`config.mk`:
```
export PLATFORM = asap7
export DESIGN_NAME = hazard_ctrl
export DESIGN_NICKNAME = d
export VERILOG_FILES = /design/src/rtl/hazard_pkg.sv /design/src/rtl/hz_perf_cnt.sv /design/src/rtl/hazard_ctrl.sv
export SDC_FILE = /design/constraint.sdc
export NUM_CORES = 1
export LEC_CHECK = 0
export BUFFER_PORTS_ARGS = -buffer_cell BUFx2_ASAP7_75t_R
export CORE_ASPECT_RATIO = 0.7
export CORE_MARGIN = 1
export CORE_UTILIZATION = 50
export CORNER = TC
export CTS_CLUSTER_SIZE = 25
export DETAILED_ROUTE_END_ITERATION = 8
export GPL_ROUTABILITY_DRIVEN = 0
export PLACE_DENSITY_LB_ADDON = 0.25
export SETUP_SLACK_MARGIN = 5.0
export SYNTH_ARGS = -nofsm -noshare
export SYNTH_HDL_FRONTEND = slang
export SYNTH_SLANG_ARGS = --single-unit
```
`constraint.sdc`:
```
# times in ps, capacitances in fF
create_clock -name clk -period 348 [get_ports clk]
set_input_delay 0 -clock clk [delete_from_list [all_inputs] [get_ports clk]]
set_output_delay 0 -clock clk [all_outputs]
set_load 2 [all_outputs]
```
`src/rtl/hazard_pkg.sv`:
```
// Shared types and constants for the pipeline hazard controller.
package hazard_pkg;

    typedef enum logic [1:0] {
        RUN,
        DWAIT,
        RPEND,
        DRPEND
    } hz_state_e;

    typedef struct packed {
        logic ld_pc;
        logic ld_if_id;
        logic flush_if_id;
        logic ld_id_ex;
        logic bubble_id_ex;
        logic ld_ex_mem;
        logic ld_mem_wb;
    } stage_ctrl_t;

    localparam logic [4:0] REG_ZERO = 5'd0;

endpackage

```
`src/rtl/hz_perf_cnt.sv`:
```
// Saturating event counter used for pipeline performance monitoring.
module hz_perf_cnt #(
    parameter int unsigned CNT_W = 32
) (
    input  logic             clk,
    input  logic             rst_n,
    input  logic             en_i,
    output logic [CNT_W-1:0] cnt_o
);

    logic [CNT_W-1:0] cnt_q;
    logic [CNT_W-1:0] cnt_d;

    always_comb begin
        cnt_d = cnt_q;
        if (en_i && (cnt_q != '1)) begin
            cnt_d = cnt_q + 1'b1;
        end
    end

    always_ff @(posedge clk or negedge rst_n) begin
        if (!rst_n) begin
            cnt_q <= '0;
        end else begin
            cnt_q <= cnt_d;
        end
    end

    assign cnt_o = cnt_q;

endmodule

```
`src/rtl/hazard_ctrl.sv`:
```
// Pipeline sequencing controller: load-use, redirect and memory-wait hazards,
// per-stage load/flush controls and stall/flush performance counters.
module hazard_ctrl
    import hazard_pkg::*;
#(
    parameter int unsigned CNT_W = 32
) (
    input  logic             clk,
    input  logic             rst_n,
    input  logic [4:0]       id_rs1,
    input  logic [4:0]       id_rs2,
    input  logic             id_use_rs1,
    input  logic             id_use_rs2,
    input  logic             ex_valid,
    input  logic             ex_is_load,
    input  logic [4:0]       ex_rd,
    input  logic             ex_br_taken,
    input  logic             mem_dreq,
    input  logic             dmem_resp,
    input  logic             imem_resp,
    output logic             imem_read,
    output logic             ld_pc,
    output logic             pc_sel_tgt,
    output logic             tgt_capture,
    output logic             ld_if_id,
    output logic             flush_if_id,
    output logic             ld_id_ex,
    output logic             bubble_id_ex,
    output logic             ld_ex_mem,
    output logic             ld_mem_wb,
    output logic [CNT_W-1:0] stall_cnt,
    output logic [CNT_W-1:0] flush_cnt
);

    hz_state_e   state_q, state_d;
    stage_ctrl_t sc;
    logic        lu;
    logic        dstall;
    logic        pend;
    logic        redirect_done;

    assign lu = ex_valid && ex_is_load && (ex_rd != REG_ZERO) &&
                ((id_use_rs1 && (id_rs1 == ex_rd)) ||
                 (id_use_rs2 && (id_rs2 == ex_rd)));

    assign dstall = mem_dreq && !dmem_resp;
    assign pend   = (state_q == RPEND) || (state_q == DRPEND);

    always_ff @(posedge clk or negedge rst_n) begin
        if (!rst_n) begin
            state_q <= RUN;
        end else begin
            state_q <= state_d;
        end
    end

    always_comb begin
        state_d       = state_q;
        sc            = '0;
        pc_sel_tgt    = 1'b0;
        tgt_capture   = 1'b0;
        redirect_done = 1'b0;

        if (dstall) begin
            // Whole pipe frozen; remember whether a redirect is still owed.
            if (state_q == RUN)   state_d = DWAIT;
            if (state_q == RPEND) state_d = DRPEND;
        end else if (pend) begin
            sc.ld_if_id    = 1'b1;
            sc.flush_if_id = 1'b1;
            sc.ld_id_ex    = 1'b1;
            sc.ld_ex_mem   = 1'b1;
            sc.ld_mem_wb   = 1'b1;
            if (imem_resp) begin
                sc.ld_pc      = 1'b1;
                pc_sel_tgt    = 1'b1;
                redirect_done = 1'b1;
                state_d       = RUN;
            end else begin
                state_d       = RPEND;
            end
        end else begin
            // RUN, or DWAIT released this cycle by dmem_resp.
            state_d      = RUN;
            sc.ld_ex_mem = 1'b1;
            sc.ld_mem_wb = 1'b1;
            if (ex_br_taken) begin
                sc.ld_if_id     = 1'b1;
                sc.flush_if_id  = 1'b1;
                sc.ld_id_ex     = 1'b1;
                sc.bubble_id_ex = 1'b1;
                if (imem_resp) begin
                    sc.ld_pc      = 1'b1;
                    pc_sel_tgt    = 1'b1;
                    redirect_done = 1'b1;
                end else begin
                    tgt_capture   = 1'b1;
                    state_d       = RPEND;
                end
            end else if (lu) begin
                sc.ld_id_ex     = 1'b1;
                sc.bubble_id_ex = 1'b1;
            end else if (!imem_resp) begin
                sc.ld_if_id    = 1'b1;
                sc.flush_if_id = 1'b1;
                sc.ld_id_ex    = 1'b1;
            end else begin
                sc.ld_pc    = 1'b1;
                sc.ld_if_id = 1'b1;
                sc.ld_id_ex = 1'b1;
            end
        end
    end

    assign imem_read    = 1'b1;
    assign ld_pc        = sc.ld_pc;
    assign ld_if_id     = sc.ld_if_id;
    assign flush_if_id  = sc.flush_if_id;
    assign ld_id_ex     = sc.ld_id_ex;
    assign bubble_id_ex = sc.bubble_id_ex;
    assign ld_ex_mem    = sc.ld_ex_mem;
    assign ld_mem_wb    = sc.ld_mem_wb;

    hz_perf_cnt #(.CNT_W(CNT_W)) u_stall_cnt (
        .clk   (clk),
        .rst_n (rst_n),
        .en_i  (!sc.ld_pc),
        .cnt_o (stall_cnt)
    );

    hz_perf_cnt #(.CNT_W(CNT_W)) u_flush_cnt (
        .clk   (clk),
        .rst_n (rst_n),
        .en_i  (redirect_done),
        .cnt_o (flush_cnt)
    );

endmodule

```
==> flow_summary_export.csv <==
group,metric,value,unit
status,status,"finished with violations",
final_layout,antenna_cells,0,
yosys,synth_area_per_cell,0.151,µm²
final_layout,syn_to_final_growth,32.5,%
yosys,seq_area_frac_synth,46.0,%
floorplan,core,103,µm²
floorplan,die_h,10.7,µm
final_layout,fin_util,68.9,%
route,drt.antenna.violating_nets,0,
sta,timing.final.ws_setup,-7.91,ps
final_layout,final_cell_area,71.0,µm²
global_route,grt_max_degree,66,
placed_design,placed_area,67.9,µm²
power_and_ir_drop,p_per_area,11000,nW/µm²
sta,timing.hold.ws,-3.09,ps
status,violations,"negative hold slack, negative setup slack",
route,vias,4009,
route,drtIter0Drc,148,
sta,worst_pin_slew,132,ps
setup_path,path_common_cell,"OR5x1",
yosys,syn-cell-area,53.6,µm²
setup_path,reg2reg_from,"u_stall_cnt.cnt_o[1]",
setup_path,rr_worst_depth,7,
yosys,synth_warnings,1,
setup_path,critPathKind,"reg -> reg",
sta,skew,4.32,ps
route,drc,0,
cts,cts_buffers,9,
setup_path,worst_setup_path_start_kind,"flop",
power_and_ir_drop,swShare,33.9,%
power_and_ir_drop,pwr-share-clk,23.2,%
setup_path,reg2reg_slack,-8,ps
sta,rsz0062_at_grt,"yes",
route,viasPerCell,6.33,
setup_path,crit_chain,"OR5x1 > OR4x1 > OR5x2 > NOR3x2 > BUFx6f > OR5x1 > XNOR2x2",
power_and_ir_drop,p_sw,266,µW
cts,root_buffer,"BUFx4",
yosys,synthFlopType,"DFFASRHQNx1",
cts,clk_pin_slew,23,ps
setup_path,crit_end,"u_stall_cnt.cnt_o[10]",
setup_path,required,405,ps
route,drt-pass1-iter-count,4,
yosys,synth_seq_cells,65,
yosys,ys_types,28,
power_and_ir_drop,p_comb_share,39.7,%
yosys,async_flop_share,100,%
worst_hold_path,hp-class,"in -> async",
setup_path,cp.arrival,413,ps
sta,max_slew_margin,58.9,%
cts,h-tree-depth,3,
setup_path,cpMaxStageDelayCell,"OR5x2",
sta,finalSetupViolCount,26,
global_route,grt-ovfl-total,0,
global_route,grt_usage,8.76,%
floorplan,rows,31,
final_layout,multiInputGateArea,24.8,µm²
sta,slew_viol_final,0,
sta,period_share,102,%
placed_design,dpl.hpwl,833,µm
floorplan,start_util,52.0,%
cts,clock-sinks,65,
placed_design,portBuffers,97,
sta,timing_hold_violations_final,1,
floorplan,fp.dieW,14.4,µm
setup_path,cp_max_fo,8,
power_and_ir_drop,power_frac_seq,37.1,%
sta,fmax,2.81,GHz
global_route,grt_pass1_vias,3684,
final_layout,drive_above_1_share,39.8,%
final_layout,layout.area.seq,24.6,µm²
power_and_ir_drop,p_int,518,µW
power_and_ir_drop,p_leak,51.5,nW
setup_path,end_kind,"flop",
final_layout,nets,591,
final_layout,fillCellCount,564,
setup_path,cp-startpoint,"u_stall_cnt.cnt_o[1]",
sta,min_period,356,ps
cts,cts_tree,"done",
cts,clk_path_buf_depth,2,
floorplan,dieArea,153,µm²
job,drv_cap,0,
power_and_ir_drop,vdd_drop_max,0.00314,V
cts,clock_latency,63,ps
setup_path,worst_path_largest_cell_delay,73,ps
floorplan,ios,99,
global_route,grt_pass1_wl,1.72,mm
yosys,netlist_instances,354,
route,wl_per_cell,1.70,µm
setup_path,reg2reg_to,"u_stall_cnt.cnt_o[10]",
route,wirelength,1.08,mm
-- worst min path at each step --
stage / cells after the start / startpoint / end / slack (ps)
after detailed placement: 2 / rst_n / u_stall_cnt.cnt_o[22] / 31
after global routing: 5 / rst_n / u_stall_cnt.cnt_o[16] / 1
final: 5 / rst_n / u_stall_cnt.cnt_o[16] / -3
after floorplan: 0 / rst_n / state_q[1] / -21
after global placement: 2 / rst_n / u_stall_cnt.cnt_o[22] / 32
after CTS: 6 / imem_resp / state_q[1] / 2
-- worst max-delay path: cells and delay by family, from the launching register on --
kind / cells / cell delay (ps)
buffers and inverters: 1 / 27
XOR/XNOR: 1 / 36
flip-flops: 1 / 63
AND/OR/NAND/NOR: 5 / 222
-- through the flow --
stage / setup TNS [ps] / instances / power (mW) / hold WS (ps) / setup slack, ps
2_1_floorplan: -633 / 419 / 0.482 / -21.2 / -30.5
3_3_place_gp: -408 / 604 / 0.603 / 31.5 / -18.1
3_5_place_dp: -605 / 604 / 0.607 / 30.8 / -24.0
4_1_cts: -69.8 / 631 / 0.791 / 1.97 / -7.43
5_1_grt: -333 / 633 / 0.812 / 1.40 / -15.0
6_report: -105 / 633 / 0.785 / -3.09 / -7.91
-- cell type report --
cell class	instances	share of cell area [%]
Tie cell	66	4.06
Clock inverter	2	0.246
Sequential cell	65	34.7
Multi-Input combinational cell	204	34.9
Clock buffer	14	2.55
Tap cell	62	2.55
Timing Repair Buffer	147	16.6
Inverter	73	4.50
-- flip-flops by register name (all words and copies together), names as in the netlist --
register	cells
state_q	1
u_stall_cnt.cnt_o	32
u_flush_cnt.cnt_o	32
-- synth_stat cells, types with 2 or more instances --
cell type | n | area, µm²
BUFx2 | 5 | 0.365
NOR2x1 | 6 | 0.525
NOR3x1 | 3 | 0.481
OR3x1 | 27 | 2.36
AND3x1 | 6 | 0.525
OA21x2 | 3 | 0.306
AND4x1 | 5 | 0.510
AOI21x1 | 6 | 0.700
OR4x1 | 35 | 3.57
XNOR2x2 | 36 | 5.77
BUFx6f | 4 | 0.583
DFFASRHQNx1 | 65 | 24.6
OR5x1 | 10 | 1.17
NOR3x2 | 2 | 0.583
OAI21x1 | 6 | 0.700
XNOR2x1 | 23 | 4.02
AND2x2 | 9 | 0.787
INVx1 | 73 | 3.19
OR2x2 | 5 | 0.437
OR3x2 | 5 | 0.510
AO21x1 | 8 | 0.700
NAND2x1 | 5 | 0.437
BUFx3 | 2 | 0.175
-- cell families after synthesis --
group / synth area share, %
xor+xnor: 18.3
simple gates: 22.4
flops: 46.0
buf+inv: 8.05
compound gates: 5.20
other cells: 0.0816
-- power by group through the flow --
stage | clock network, mW | registers, mW | logic (mW)
final | 0.182 | 0.291 | 0.312
after global routing | 0.191 | 0.294 | 0.328
after CTS | 0.185 | 0.291 | 0.315
after detailed placement | 0 | 0.297 | 0.310
after global placement | 0 | 0.296 | 0.307
after floorplan | 0 | 0.308 | 0.175
-- layout by cell type, fill, tap and decap left out, types with 6 or more instances in the layout --
cell type / n
OR5x1: 9
OAI21x1: 6
AND2x2: 9
BUFx2: 106
NOR2x1: 6
DFFASRHQNx1: 65
AO21x1: 8
XNOR2x1: 23
AOI21x1: 6
OR3x1: 27
XNOR2x2: 36
BUFx4: 9
INVx1: 73
OR4x1: 34
AND3x1: 6
BUFx3: 35
TIEHIx1: 66
BUFx6f: 6
-- per-layer routing --
metal / vias up / wire, µm / track usage [%]
M7: - / 0 / 0
M6: 0 / 0 / 0
M5: 0 / 40 / 2.99
M4: 56 / 145 / 5.08
M3: 292 / 464 / 15.3
M2: 2180 / 428 / 20.2
M1: 1481 / - / -
-- timing repair --
item	4_1_cts	5_1_grt
endpoints found under the setup margin	51	32
cloned	0	2
setup buffers	2	0
pin swaps	4	14
endpoints found under the hold margin	67	0
hold buffers	9	0
No activity file was read; power rests on OpenSTA's default activity.
